<file path="src/rtl/sp_pkg.sv">
// sp_pkg: shared definitions for the stack-operation sequencer.
//   - sp_op_e     : op encodings on the op input
//   - sp_state_e  : sequencer FSM states
//   - SP_STACK_TOP / SP_STACK_LIMIT : default empty-stack SP and lowest legal address
//   - sp_word_count / sp_is_push    : per-op 16-bit word count and direction
package sp_pkg;

  localparam logic [31:0] SP_STACK_TOP   = 32'd2047;
  localparam logic [31:0] SP_STACK_LIMIT = 32'd1024;

  typedef enum logic [2:0] {
    OpNop  = 3'd0,
    OpPush = 3'd1,
    OpPop  = 3'd2,
    OpCall = 3'd3,
    OpRet  = 3'd4,
    OpInt  = 3'd5,
    OpRti  = 3'd6,
    OpRsvd = 3'd7
  } sp_op_e;

  typedef enum logic [1:0] {
    StIdle = 2'd0,
    StPush = 2'd1,
    StPop  = 2'd2,
    StDone = 2'd3
  } sp_state_e;

  // Number of 16-bit accesses an op needs; 0 means the op is ignored.
  function automatic logic [1:0] sp_word_count(input sp_op_e op);
    logic [1:0] cnt;
    case (op)
      OpPush, OpPop: cnt = 2'd1;
      OpCall, OpRet: cnt = 2'd2;
      OpInt,  OpRti: cnt = 2'd3;
      default:       cnt = 2'd0;
    endcase
    return cnt;
  endfunction

  function automatic logic sp_is_push(input sp_op_e op);
    return (op == OpPush) || (op == OpCall) || (op == OpInt);
  endfunction

endpackage

</file>
<file path="src/rtl/sp_bounds_check.sv">
// sp_bounds_check: combinational stack full/empty compare against the current SP.
// Ports:
//   i_sp     in  32  current stack pointer
//   o_full   out 1   a push at this SP would go below STACK_LIMIT
//   o_empty  out 1   a pop at this SP would go above the empty-stack SP
module sp_bounds_check
  import sp_pkg::*;
#(
  parameter logic [31:0] STACK_TOP   = SP_STACK_TOP,
  parameter logic [31:0] STACK_LIMIT = SP_STACK_LIMIT
) (
  input  logic [31:0] i_sp,
  output logic        o_full,
  output logic        o_empty
);

  assign o_full  = (i_sp < STACK_LIMIT);
  assign o_empty = (i_sp >= STACK_TOP);

endmodule

</file>
<file path="src/rtl/sp_sequencer.sv">
// sp_sequencer: splits PUSH/POP/CALL/RET/INT/RTI into one 16-bit stack access per cycle,
// driving data memory and the external SP register, and stalling until the op completes.
// Optional feature: define SP_BOUNDS_CHECK_EN to enable full/empty checking with stack_fault.
// Ports:
//   i_clk, i_rst_n (async, active-low)
//   i_op_valid, i_op[2:0], o_op_ready            op handshake (ready only in idle)
//   i_push_data[15:0], i_pc_in[31:0], i_flags_in[15:0]  op operands, latched on accept
//   i_sp_read_data[31:0], o_sp_write_data[31:0], o_sp_write_enable   SP register port
//   o_mem_addr[31:0], o_mem_wdata[15:0], o_mem_write, o_mem_read, i_mem_rdata[15:0]
//   o_stall, o_done, o_stack_fault              status (done/fault are one-cycle pulses)
//   o_pop_data[15:0], o_pc_out[31:0], o_flags_out[15:0]  pop results, held until next pop
module sp_sequencer
  import sp_pkg::*;
#(
  parameter logic [31:0] STACK_TOP   = SP_STACK_TOP,
  parameter logic [31:0] STACK_LIMIT = SP_STACK_LIMIT
) (
  input  logic        i_clk,
  input  logic        i_rst_n,
  input  logic        i_op_valid,
  input  logic [2:0]  i_op,
  output logic        o_op_ready,
  input  logic [15:0] i_push_data,
  input  logic [31:0] i_pc_in,
  input  logic [15:0] i_flags_in,
  input  logic [31:0] i_sp_read_data,
  output logic [31:0] o_sp_write_data,
  output logic        o_sp_write_enable,
  output logic [31:0] o_mem_addr,
  output logic [15:0] o_mem_wdata,
  output logic        o_mem_write,
  output logic        o_mem_read,
  input  logic [15:0] i_mem_rdata,
  output logic        o_stall,
  output logic        o_done,
  output logic [15:0] o_pop_data,
  output logic [31:0] o_pc_out,
  output logic [15:0] o_flags_out,
  output logic        o_stack_fault
);

  sp_state_e   r_state, w_state_d;
  sp_op_e      r_op, w_op_d;
  logic [31:0] r_pc, w_pc_d;
  logic [15:0] r_flags, w_flags_d;
  logic [15:0] r_push_data, w_push_data_d;
  logic [1:0]  r_cnt, w_cnt_d;
  logic [15:0] r_pop_data, w_pop_data_d;
  logic [31:0] r_pc_out, w_pc_out_d;
  logic [15:0] r_flags_out, w_flags_out_d;

  sp_op_e      w_op_in;
  logic [1:0]  w_cnt_load;
  logic [15:0] w_push_word;
  logic        w_full;
  logic        w_empty;
  logic        w_fault_set;

  assign w_op_in    = sp_op_e'(i_op);
  assign w_cnt_load = sp_word_count(w_op_in);

`ifdef SP_BOUNDS_CHECK_EN
  logic r_fault;

  sp_bounds_check #(
    .STACK_TOP   (STACK_TOP),
    .STACK_LIMIT (STACK_LIMIT)
  ) u_bounds_check (
    .i_sp    (i_sp_read_data),
    .o_full  (w_full),
    .o_empty (w_empty)
  );

  // Fault flag is cleared on every accept so it only reflects the op just completed.
  always_ff @(posedge i_clk or negedge i_rst_n) begin
    if (!i_rst_n) begin
      r_fault <= 1'b0;
    end else if (r_state == StIdle) begin
      r_fault <= 1'b0;
    end else if (w_fault_set) begin
      r_fault <= 1'b1;
    end
  end

  assign o_stack_fault = (r_state == StDone) && r_fault;
`else
  logic w_unused_params;

  assign w_full          = 1'b0;
  assign w_empty         = 1'b0;
  assign w_unused_params = ^{STACK_TOP, STACK_LIMIT, w_fault_set};
  assign o_stack_fault   = 1'b0;
`endif

  // Word order: CALL/INT push the PC high half first; INT appends flags last.
  always_comb begin
    w_push_word = r_push_data;
    case (r_op)
      OpCall: w_push_word = (r_cnt == 2'd2) ? r_pc[31:16] : r_pc[15:0];
      OpInt: begin
        case (r_cnt)
          2'd3:    w_push_word = r_pc[31:16];
          2'd2:    w_push_word = r_pc[15:0];
          default: w_push_word = r_flags;
        endcase
      end
      default: w_push_word = r_push_data;
    endcase
  end

  always_comb begin
    w_state_d         = r_state;
    w_op_d            = r_op;
    w_pc_d            = r_pc;
    w_flags_d         = r_flags;
    w_push_data_d     = r_push_data;
    w_cnt_d           = r_cnt;
    w_pop_data_d      = r_pop_data;
    w_pc_out_d        = r_pc_out;
    w_flags_out_d     = r_flags_out;
    w_fault_set       = 1'b0;
    o_sp_write_data   = 32'd0;
    o_sp_write_enable = 1'b0;
    o_mem_addr        = 32'd0;
    o_mem_wdata       = 16'd0;
    o_mem_write       = 1'b0;
    o_mem_read        = 1'b0;

    unique case (r_state)
      StIdle: begin
        if (i_op_valid && (w_cnt_load != 2'd0)) begin
          w_op_d        = w_op_in;
          w_pc_d        = i_pc_in;
          w_flags_d     = i_flags_in;
          w_push_data_d = i_push_data;
          w_cnt_d       = w_cnt_load;
          w_state_d     = sp_is_push(w_op_in) ? StPush : StPop;
        end
      end

      StPush: begin
        if (w_full) begin
          // Abandon the remaining words; nothing is written this cycle.
          w_fault_set = 1'b1;
          w_state_d   = StDone;
        end else begin
          o_mem_addr        = i_sp_read_data;
          o_mem_wdata       = w_push_word;
          o_mem_write       = 1'b1;
          o_sp_write_data   = i_sp_read_data - 32'd1;
          o_sp_write_enable = 1'b1;
          w_cnt_d           = r_cnt - 2'd1;
          if (r_cnt == 2'd1) begin
            w_state_d = StDone;
          end
        end
      end

      StPop: begin
        if (w_empty) begin
          w_fault_set = 1'b1;
          w_state_d   = StDone;
        end else begin
          o_mem_addr        = i_sp_read_data + 32'd1;
          o_mem_read        = 1'b1;
          o_sp_write_data   = i_sp_read_data + 32'd1;
          o_sp_write_enable = 1'b1;
          w_cnt_d           = r_cnt - 2'd1;
          // RET/RTI pop in reverse push order: flags, PC low, PC high.
          case (r_op)
            OpRet, OpRti: begin
              case (r_cnt)
                2'd3:    w_flags_out_d      = i_mem_rdata;
                2'd2:    w_pc_out_d[15:0]   = i_mem_rdata;
                default: w_pc_out_d[31:16]  = i_mem_rdata;
              endcase
            end
            default: w_pop_data_d = i_mem_rdata;
          endcase
          if (r_cnt == 2'd1) begin
            w_state_d = StDone;
          end
        end
      end

      StDone: begin
        w_state_d = StIdle;
      end

      default: begin
        w_state_d = StIdle;
      end
    endcase
  end

  always_ff @(posedge i_clk or negedge i_rst_n) begin
    if (!i_rst_n) begin
      r_state     <= StIdle;
      r_op        <= OpNop;
      r_pc        <= 32'd0;
      r_flags     <= 16'd0;
      r_push_data <= 16'd0;
      r_cnt       <= 2'd0;
      r_pop_data  <= 16'd0;
      r_pc_out    <= 32'd0;
      r_flags_out <= 16'd0;
    end else begin
      r_state     <= w_state_d;
      r_op        <= w_op_d;
      r_pc        <= w_pc_d;
      r_flags     <= w_flags_d;
      r_push_data <= w_push_data_d;
      r_cnt       <= w_cnt_d;
      r_pop_data  <= w_pop_data_d;
      r_pc_out    <= w_pc_out_d;
      r_flags_out <= w_flags_out_d;
    end
  end

  assign o_op_ready  = (r_state == StIdle);
  assign o_stall     = (r_state != StIdle);
  assign o_done      = (r_state == StDone);
  assign o_pop_data  = r_pop_data;
  assign o_pc_out    = r_pc_out;
  assign o_flags_out = r_flags_out;

endmodule
</file>
<file path="config.mk">
export PLATFORM = asap7
export DESIGN_NAME = sp_sequencer
export DESIGN_NICKNAME = d
export VERILOG_FILES = /design/src/rtl/sp_pkg.sv /design/src/rtl/sp_bounds_check.sv /design/src/rtl/sp_sequencer.sv
export SDC_FILE = /design/constraint.sdc
export NUM_CORES = 1
export LEC_CHECK = 0
export ABC_CLOCK_PERIOD_IN_PS = 280
export BUFFER_PORTS_ARGS = -buffer_cell BUFx4_ASAP7_75t_R
export CAP_MARGIN = 20
export CORE_ASPECT_RATIO = 0.75
export CORE_MARGIN = 1
export CORE_UTILIZATION = 48
export CORNER = TC
export CTS_BUF_LIST = BUFx8_ASAP7_75t_R
export DETAILED_ROUTE_END_ITERATION = 10
export PLACE_DENSITY_LB_ADDON = 0.12
export SYNTH_ARGS = -nofsm -noshare
export SYNTH_HDL_FRONTEND = slang
export SYNTH_SLANG_ARGS = --single-unit
</file>
<file path="constraint.sdc">
# times in ps, capacitances in fF
create_clock -name i_clk -period 280 [get_ports i_clk]
set_input_delay 0 -clock i_clk [delete_from_list [all_inputs] [get_ports i_clk]]
set_output_delay 0 -clock i_clk [all_outputs]
set_load 10 [all_outputs]
</file>
==> out/qor.yml, run 1 <==
status: "complete, but fails checks"
violations: "negative setup slack"
cp-end-kind: "output pin"
crit_type: "reg -> out"
area_delta_synth_final_pct: 55.4
nFillCells: 1368
tightest_slew_ps: 255
dpl.hpwl_mm: 2.50
cp_max_fo: 8
critPathArrivalTime_ps: 318
clock_skew_ps: 4.57
wl_m4_um: 485
num-nets-final: 1823
layout_common_cells: "BUFx2, BUFx4, AO21x1, DFFASRHQNx1, TIEHIx1"
die-height_um: 16.2
p_leak_nw: 181
slew_headroom: 0.202
ys_warn_count: 1
ys_ff_latch: 135
routed_wl_mm: 3.80
postLayoutCellArea_um2: 202
dieArea_um2: 341
fmax_mhz: 3150
clk_pin_slew_worst_paths_ps: 17
place.gp.congestion: 0.570
post-route-min-period_ps: 318
grt_pass1_vias: 11032
cts.path.max_buffers: 2
wl_m3_mm: 1.83
grt_pass1_wl_mm: 5.67
setup_ws_ps: -37.8
cp_slowest_cell: "DFFASRHQNx1"
slowest_delay_ps: 59
drt-m2-wl_mm: 1.33
syn-cell-area_um2: 130
drt_iter0_drc: 271
grt_start_max_net_pins: 55
cap_violations: 0
multi_input_area_um2: 69.1
cts_tree: "done"
regArea_um2: 51.2
track_usage: 0.130
root_buffer: "BUFx8"
hold_class: "in -> reg"
drcViolationCount: 0
required_ps: 280
avgViaCountPerCell: 6.73
period_share: 1.14
ios: 269
first_pass_iters: 4
holdWs_ps: 3.50
worst_path_most_repeated_cell: "BUFx6f"
clk_latency_ps: 64
antenna_left: 0
syn_inst: 1006
antennaDiodeCount: 0
syn_area_per_cell_um2: 0.129
cts_buffers: 17
vias: 12271
start_kind: "register"
grt_setup_unrepaired: "true"
drv_slew: 0
cp_cell_sequence: "BUFx6f, BUFx12f, NAND2x1, OA211x2, AO21x1, AND2x2, OA21x2, BUFx6f"
hold_violations: 0
ys_types: 33
chipWidth_um: 21.0
mostFrequentLayoutCell: "BUFx2"
core_um2: 266
setup_viol: 82
power_density_mw_per_mm2: 26200
post-place-ws_ps: -1.70
ys_seq_area_frac: 0.394
wl_per_cell_um: 2.09
post_dp_cell_area_um2: 168
drive_gt1_frac: 0.506
vdd_ir_drop_max_v: 0.00687
start_util: 0.488
htree_num_levels: 4
grt-ovfl-total: 0
cts_sinks: 135
io_buffers: 267
rows: 52
==> repair_timing <==
item,CTS,global route
endpoints found under the hold margin,183,5
hold buffers,234,4
pin swaps,8,11
gates cloned,10,13
gates resized for setup,175,75
setup buffers,13,14
endpoints found under the setup margin,81,155
==> report_power, final <==
| part | internal, mW | switching (mW) |
|---|---|---|
| registers | 0.929 | 0.242 |
| logic | 1.62 | 1.99 |
| clock network | 0.264 | 0.247 |
==> worst max-delay path, delay by kind of cell, from the launching register on <==
family | cells | cell delay, ps
flops | 1 | 59
simple gates | 2 | 29
buf+inv | 3 | 73
compound gates | 3 | 86
==> logic make-up after synthesis <==
| logic type | after synthesis | synth area share |
|---|---|---|
| compound gates | 308 | 0.234 |
| flops | 135 | 0.394 |
| buf+inv | 192 | 0.0861 |
| xor+xnor | 53 | 0.0666 |
| simple gates | 316 | 0.219 |
| other cells | 2 | 0.000674 |
==> flip-flops by register name (all words and copies together) (netlist names) <==
register	cells
o_flags_out	16
o_pc_out	32
o_pop_data	16
r_cnt	2
r_flags	16
r_op	3
r_pc	32
r_push_data	16
r_state	2
==> final timing paths <==
check | from | to | slack [ps] | cells after the start
max | r_cnt[0] | o_mem_wdata[5] | -38 | 8
min | i_mem_rdata[3] | o_pop_data[3] | 3 | 4
max reg2reg | r_state[0] | r_cnt[0] | -12 | 9
min reg2reg | o_flags_out[15] | o_flags_out[15] | 71 | 2
max in group asynchronous | i_rst_n | r_push_data[7] | 159 | 5
min in group asynchronous | i_rst_n | r_pc[6] | 9 | 5
==> cell usage after synthesis <==
cell type / number / share of area
OR3x2: 1 / 0.00079
BUFx6f: 2 / 0.0022
AND2x2: 41 / 0.028
OR2x2: 11 / 0.0074
NAND2x1: 49 / 0.033
AO221x1: 2 / 0.0022
AO22x2: 4 / 0.0045
BUFx3: 21 / 0.014
XOR2x2: 20 / 0.025
OR3x1: 18 / 0.012
AOI21x1: 6 / 0.0054
AO32x1: 3 / 0.0027
AND3x1: 45 / 0.030
OAI21x1: 8 / 0.0072
XOR2x1: 3 / 0.0040
OR4x1: 6 / 0.0047
DFFASRHQNx1: 135 / 0.39
AO22x1: 12 / 0.012
OR5x1: 2 / 0.0018
AND5x2: 1 / 0.0022
OAI22x1: 17 / 0.019
XNOR2x1: 7 / 0.0094
OA21x2: 38 / 0.030
TIELOx1: 1 / 0.00034
NOR2x1: 122 / 0.082
BUFx2: 57 / 0.032
XNOR2x2: 23 / 0.028
INVx1: 112 / 0.038
OA211x2: 17 / 0.015
TIEHIx1: 1 / 0.00034
AND4x1: 11 / 0.0086
AO21x1: 201 / 0.14
AND5x1: 9 / 0.0081
==> cell type report <==
cell class,count,share of cell area
timing repair inverter,2,0.000795
tap,104,0.0150
multi-input combinational,677,0.342
sequential,135,0.254
timing repair buffer,624,0.310
inverter,112,0.0252
clock inverter,12,0.00665
tie,136,0.0295
clock buffer,20,0.0173
==> per-layer routing <==
layer  share of wire  track usage
M4              0.13       0.0385
M3              0.48        0.258
M5             0.042       0.0357
M7                 0            0
M6                 0            0
M2              0.35        0.305
==> metrics by stage <==
stage          TNS [ps]  total power [mW]  utilization  instances
2_1_floorplan      -254              3.51            -       1140
3_3_place_gp     -0.128              4.21        0.631       1503
3_5_place_dp      -2.91              4.23        0.631       1503
4_1_cts           -1978              5.12        0.738       1792
5_1_grt           -3187              5.43        0.758       1822
6_report          -2199              5.29        0.758       1822
Power figures use the tool's default switching activity.
==> inputs of run 2 (changes only) <==
CTS_BUF_LIST = not set   (was BUFx8_ASAP7_75t_R)
==> run 2 against run 1 <==
  * Largest power group unchanged
  * Core utilization rose by 3.4 points
  * First-iteration DRC count rose by 27%
  * Largest cell class is now non-clock buffers
  * Sequential power is essentially flat
  * Die area did not move
  * Clock-buffer cell count stayed put
  * Worst hold slack better by 4.0 ps
  * Sequential cell count unchanged
  * Routed wire length grew 9.3%
  * Register-to-register slack worse by 14 ps
  * The flow still finishes with violations (negative setup slack)
==> out/qor.yml, run 2 (synthesized netlist as in run 1, its figures left out) <==
antennaDiodeCount: 0
fmax_mhz: 2940
num-nets-final: 1932
drcViolationCount: 0
die-height_um: 16.2
r2r_start: "r_state[0]"
grt-ovfl-total: 0
grt_start_max_net_pins: 55
vdd_ir_drop_max_v: 0.00738
first_pass_iters: 4
critPathArrivalTime_ps: 340
layout_common_cells: "BUFx2, BUFx4, AO21x1, DFFASRHQNx1, TIEHIx1"
setup_viol: 85
cts.path.max_buffers: 2
vias: 13109
slew_headroom: 0.207
chipWidth_um: 21.0
holdWs_ps: 7.53
crit_type: "reg -> out"
io_buffers: 267
cp_max_fo: 8
cts_buffers: 17
antenna_left: 0
drive_gt1_frac: 0.537
hold_class: "in -> reg"
dpl.hpwl_mm: 2.50
clk_latency_ps: 86
status: "complete, but fails checks"
post-route-min-period_ps: 340
wl_per_cell_um: 2.15
place.gp.congestion: 0.570
hold_violations: 0
grt_setup_unrepaired: "true"
p_leak_nw: 191
clk_pin_slew_worst_paths_ps: 17
track_usage: 0.139
cap_violations: 0
start_kind: "register"
post-place-ws_ps: -1.70
htree_num_levels: 4
grt_pass1_wl_mm: 6.07
grt_pass1_vias: 11702
rows: 52
core_um2: 266
setup_ws_ps: -59.9
drv_slew: 0
hold_path_startpoint: "i_push_data[0]"
area_delta_synth_final_pct: 62.4
finalPower_mw: 5.37
avgViaCountPerCell: 6.79
cts_tree: "done"
required_ps: 280
routed_wl_mm: 4.16
cts_sinks: 135
clock_skew_ps: 4.85
power_density_mw_per_mm2: 25500
start_util: 0.488
fin_setup_tns_ps: -4069
dieArea_um2: 341
cp-end-kind: "output pin"
root_buffer: "BUFx4"
tightest_slew_ps: 254
ios: 269
mostFrequentLayoutCell: "BUFx2"
period_share: 1.21
crit_start: "r_cnt[0]"
drt_iter0_drc: 343
violations: "negative setup slack"
==> run 2: repair_timing <==
item,CTS,global route
endpoints found under the setup margin,83,136
gates cloned,13,15
hold buffers,313,29
setup buffers,15,14
resized for setup,195,66
hold endpoints to repair,185,17
pin swaps,11,8
==> run 2: worst paths after layout <==
path / to / slack, ps / cells past startpoint
worst max register to register: r_cnt[0] / -26 / 10
max in group asynchronous: r_push_data[7] / 190 / 5
worst max-delay path: o_mem_wdata[5] / -60 / 8
min in group asynchronous: r_pc[6] / 11 / 6
worst min register to register: o_flags_out[15] / 71 / 2
worst min-delay path: r_push_data[0] / 8 / 6
==> run 2: layout make-up <==
type / count / area, µm²
multi-input combinational: 677 / 69.3
fill: 1242 / 55.2
clock buffer: 20 / 3.89
timing repair buffer: 732 / 70.9
clock inverter: 12 / 1.34
inverter: 112 / 5.09
tie: 136 / 5.95
tap: 104 / 3.03
timing repair inverter: 3 / 0.204
sequential: 135 / 51.2
==> run 2: routing by layer <==
| metal | up-vias | global-route usage | wire [µm] |
|---|---|---|---|
| M7 | - | 0 | 1 |
| M6 | 2 | 0 | 0 |
| M5 | 2 | 0.0378 | 168 |
| M4 | 199 | 0.0426 | 576 |
| M3 | 1228 | 0.282 | 2040 |
| M2 | 6871 | 0.319 | 1370 |
| M1 | 4807 | - | - |
==> run 2: metrics by stage <==
| stage | utilization | cells | area, µm² |
|---|---|---|---|
| global route | 0.792 | 1931 | 211 |
| detailed placement | 0.631 | 1503 | 168 |
| finish | 0.792 | 1931 | 211 |
| global placement | 0.631 | 1503 | 168 |
| CTS | 0.767 | 1876 | 204 |
| floorplan | - | 1140 | 137 |
==> run 2: where the power goes <==
part | switching, mW | internal, mW
combinational | 2.00 | 1.62
sequential | 0.247 | 0.930
clock | 0.261 | 0.308
total | 2.51 | 2.86
==> run 2: worst max-delay path, cell delays in order (launching register included) <==
cell and delay, ps:
DFFASRHQNx1 59, BUFx6f 28, BUFx12f 23, NAND2x1 8, OA211x2 36, AO21x1 23
AND2x2 20, OA21x2 26, BUFx6f 23
==> inputs of run 3 (changes only) <==
PLACE_DENSITY_LB_ADDON = 0.2   (was 0.12)
==> run 3 against run 2 <==
  * The run still ends with negative setup slack unresolved
  * Non-clock buffer count increased by 24
  * Final area is 4.7% higher
  * Core utilization is 3.7 points higher
  * Clock power is 1% higher
  * Via count grew 2.2%
  * Sequential share of layout area down 1.1 points
==> out/qor.yml, run 3 (synthesized netlist as in run 1, its figures left out) <==
postLayoutCellArea_um2: 221
power_density_mw_per_mm2: 25600
wl_per_cell_um: 2.26
hold_violations: 0
clock_skew_ps: 4.50
drt_iter0_drc: 307
final_util: 0.829
rows: 52
antenna_left: 0
start_util: 0.488
finalPower_mw: 5.65
tightest_slew_ps: 153
io_buffers: 267
slowest_delay_ps: 62
htree_num_levels: 4
required_ps: 280
worst_path_most_repeated_cell: "BUFx6f"
place.gp.congestion: 0.581
grt_start_max_net_pins: 64
cts_sinks: 135
drcViolationCount: 0
drv_slew: 0
cp_slowest_cell: "DFFASRHQNx1"
period_share: 1.22
post-route-min-period_ps: 342
routed_wl_mm: 4.42
cts_buffers: 17
dpl.hpwl_mm: 2.47
grt-ovfl-total: 0
cts.path.max_buffers: 2
grt_pass1_vias: 11663
critPathArrivalTime_ps: 342
crit_type: "reg -> out"
root_buffer: "BUFx4"
first_pass_iters: 4
cp-end-kind: "output pin"
setup_ws_ps: -61.8
clk_pin_slew_worst_paths_ps: 15
drive_gt1_frac: 0.557
setup_viol: 202
p_leak_nw: 212
post_dp_cell_area_um2: 169
slew_headroom: 0.520
grt_setup_unrepaired: "true"
cp_max_fo: 10
cts_tree: "done"
clk_latency_ps: 84
area_delta_synth_final_pct: 69.9
num-nets-final: 1957
cap_violations: 0
vdd_ir_drop_max_v: 0.00790
layout_common_cells: "BUFx2, BUFx4, AO21x1, DFFASRHQNx1, TIEHIx1"
chipWidth_um: 21.0
dieArea_um2: 341
core_um2: 266
hold_class: "in -> async"
mostFrequentLayoutCell: "BUFx2"
vias: 13396
cp_cell_sequence: "BUFx6f, BUFx6f, NAND2x1, OA211x2, AO21x1, AND2x2, OA21x2, BUFx4f"
antennaDiodeCount: 0
track_usage: 0.139
start_kind: "register"
fmax_mhz: 2930
die-height_um: 16.2
ios: 269
grt_pass1_wl_mm: 6.08
nFillCells: 1104
violations: "negative setup slack"
avgViaCountPerCell: 6.85
status: "complete, but fails checks"
run 3: where the power goes:
group / internal [mW] / total, mW / switching (mW)
Clock: 0.330 / 0.577 / 0.247
Combinational: 1.81 / 3.87 / 2.07
Sequential: 0.930 / 1.20 / 0.268
run 3: repair_timing:
action,CTS,global route
pin swaps,27,58
setup buffers,23,33
gates cloned,11,23
hold endpoints to repair,268,16
hold buffers,315,20
resized for setup,258,141
setup endpoints to repair,81,202
run 3: per-stage QoR:
stage               instances  setup WS, ps  hold slack [ps]  TNS, ps
floorplan                1140         -7.43            -21.2     -254
finish                   1955         -61.8             4.88    -5990
detailed placement       1508         -6.20             19.8    -16.1
global route             1955         -73.6             2.43    -7587
global placement         1508         -4.73             19.1    -11.4
CTS                      1888         -60.3            -21.6    -3229
run 3: path summary, 6_finish.rpt:
check | from | end | slack, ps | cells past startpoint
max | r_cnt[0] | o_mem_wdata[14] | -62 | 8
min | i_rst_n | o_pop_data[14] | 5 | 5
max reg2reg | r_state[1] | r_pc[11] | -43 | 11
min reg2reg | o_flags_out[3] | o_flags_out[3] | 71 | 2
max in group asynchronous | i_rst_n | r_pc[0] | 146 | 6
min in group i_clk | i_op[2] | r_op[0] | 5 | 6
run 3: final cells by class:
| cell class | instances | area (µm²) | share of cell area |
|---|---|---|---|
| Timing Repair inverter | 4 | 0.379 | 0.00172 |
| Clock buffer | 22 | 4.30 | 0.0195 |
| Tap cell | 104 | 3.03 | 0.0137 |
| Sequential cell | 135 | 51.2 | 0.232 |
| Tie cell | 136 | 5.95 | 0.0270 |
| Clock inverter | 9 | 0.787 | 0.00357 |
| Timing Repair Buffer | 756 | 78.7 | 0.356 |
| Inverter | 112 | 5.15 | 0.0233 |
| Multi-Input combinational cell | 677 | 71.3 | 0.323 |
run 3: per-layer routing:
metal	vias up	part of all wire	track usage	routed length, µm
M1	4851	-	-	-
M2	7152	0.33	0.322	1470
M3	1178	0.49	0.276	2160
M4	215	0.13	0.0388	594
M5	0	0.045	0.0452	200
M6	0	0	0	0
M7	-	0	0	0
run 3: worst max-delay path: cells and delay by family (launching register included):
kind | cells | cell delay [ps]
AO/OA/AOI/OAI | 3 | 83
flip-flops | 1 | 62
buffers and inverters | 3 | 78
AND/OR/NAND/NOR | 2 | 29
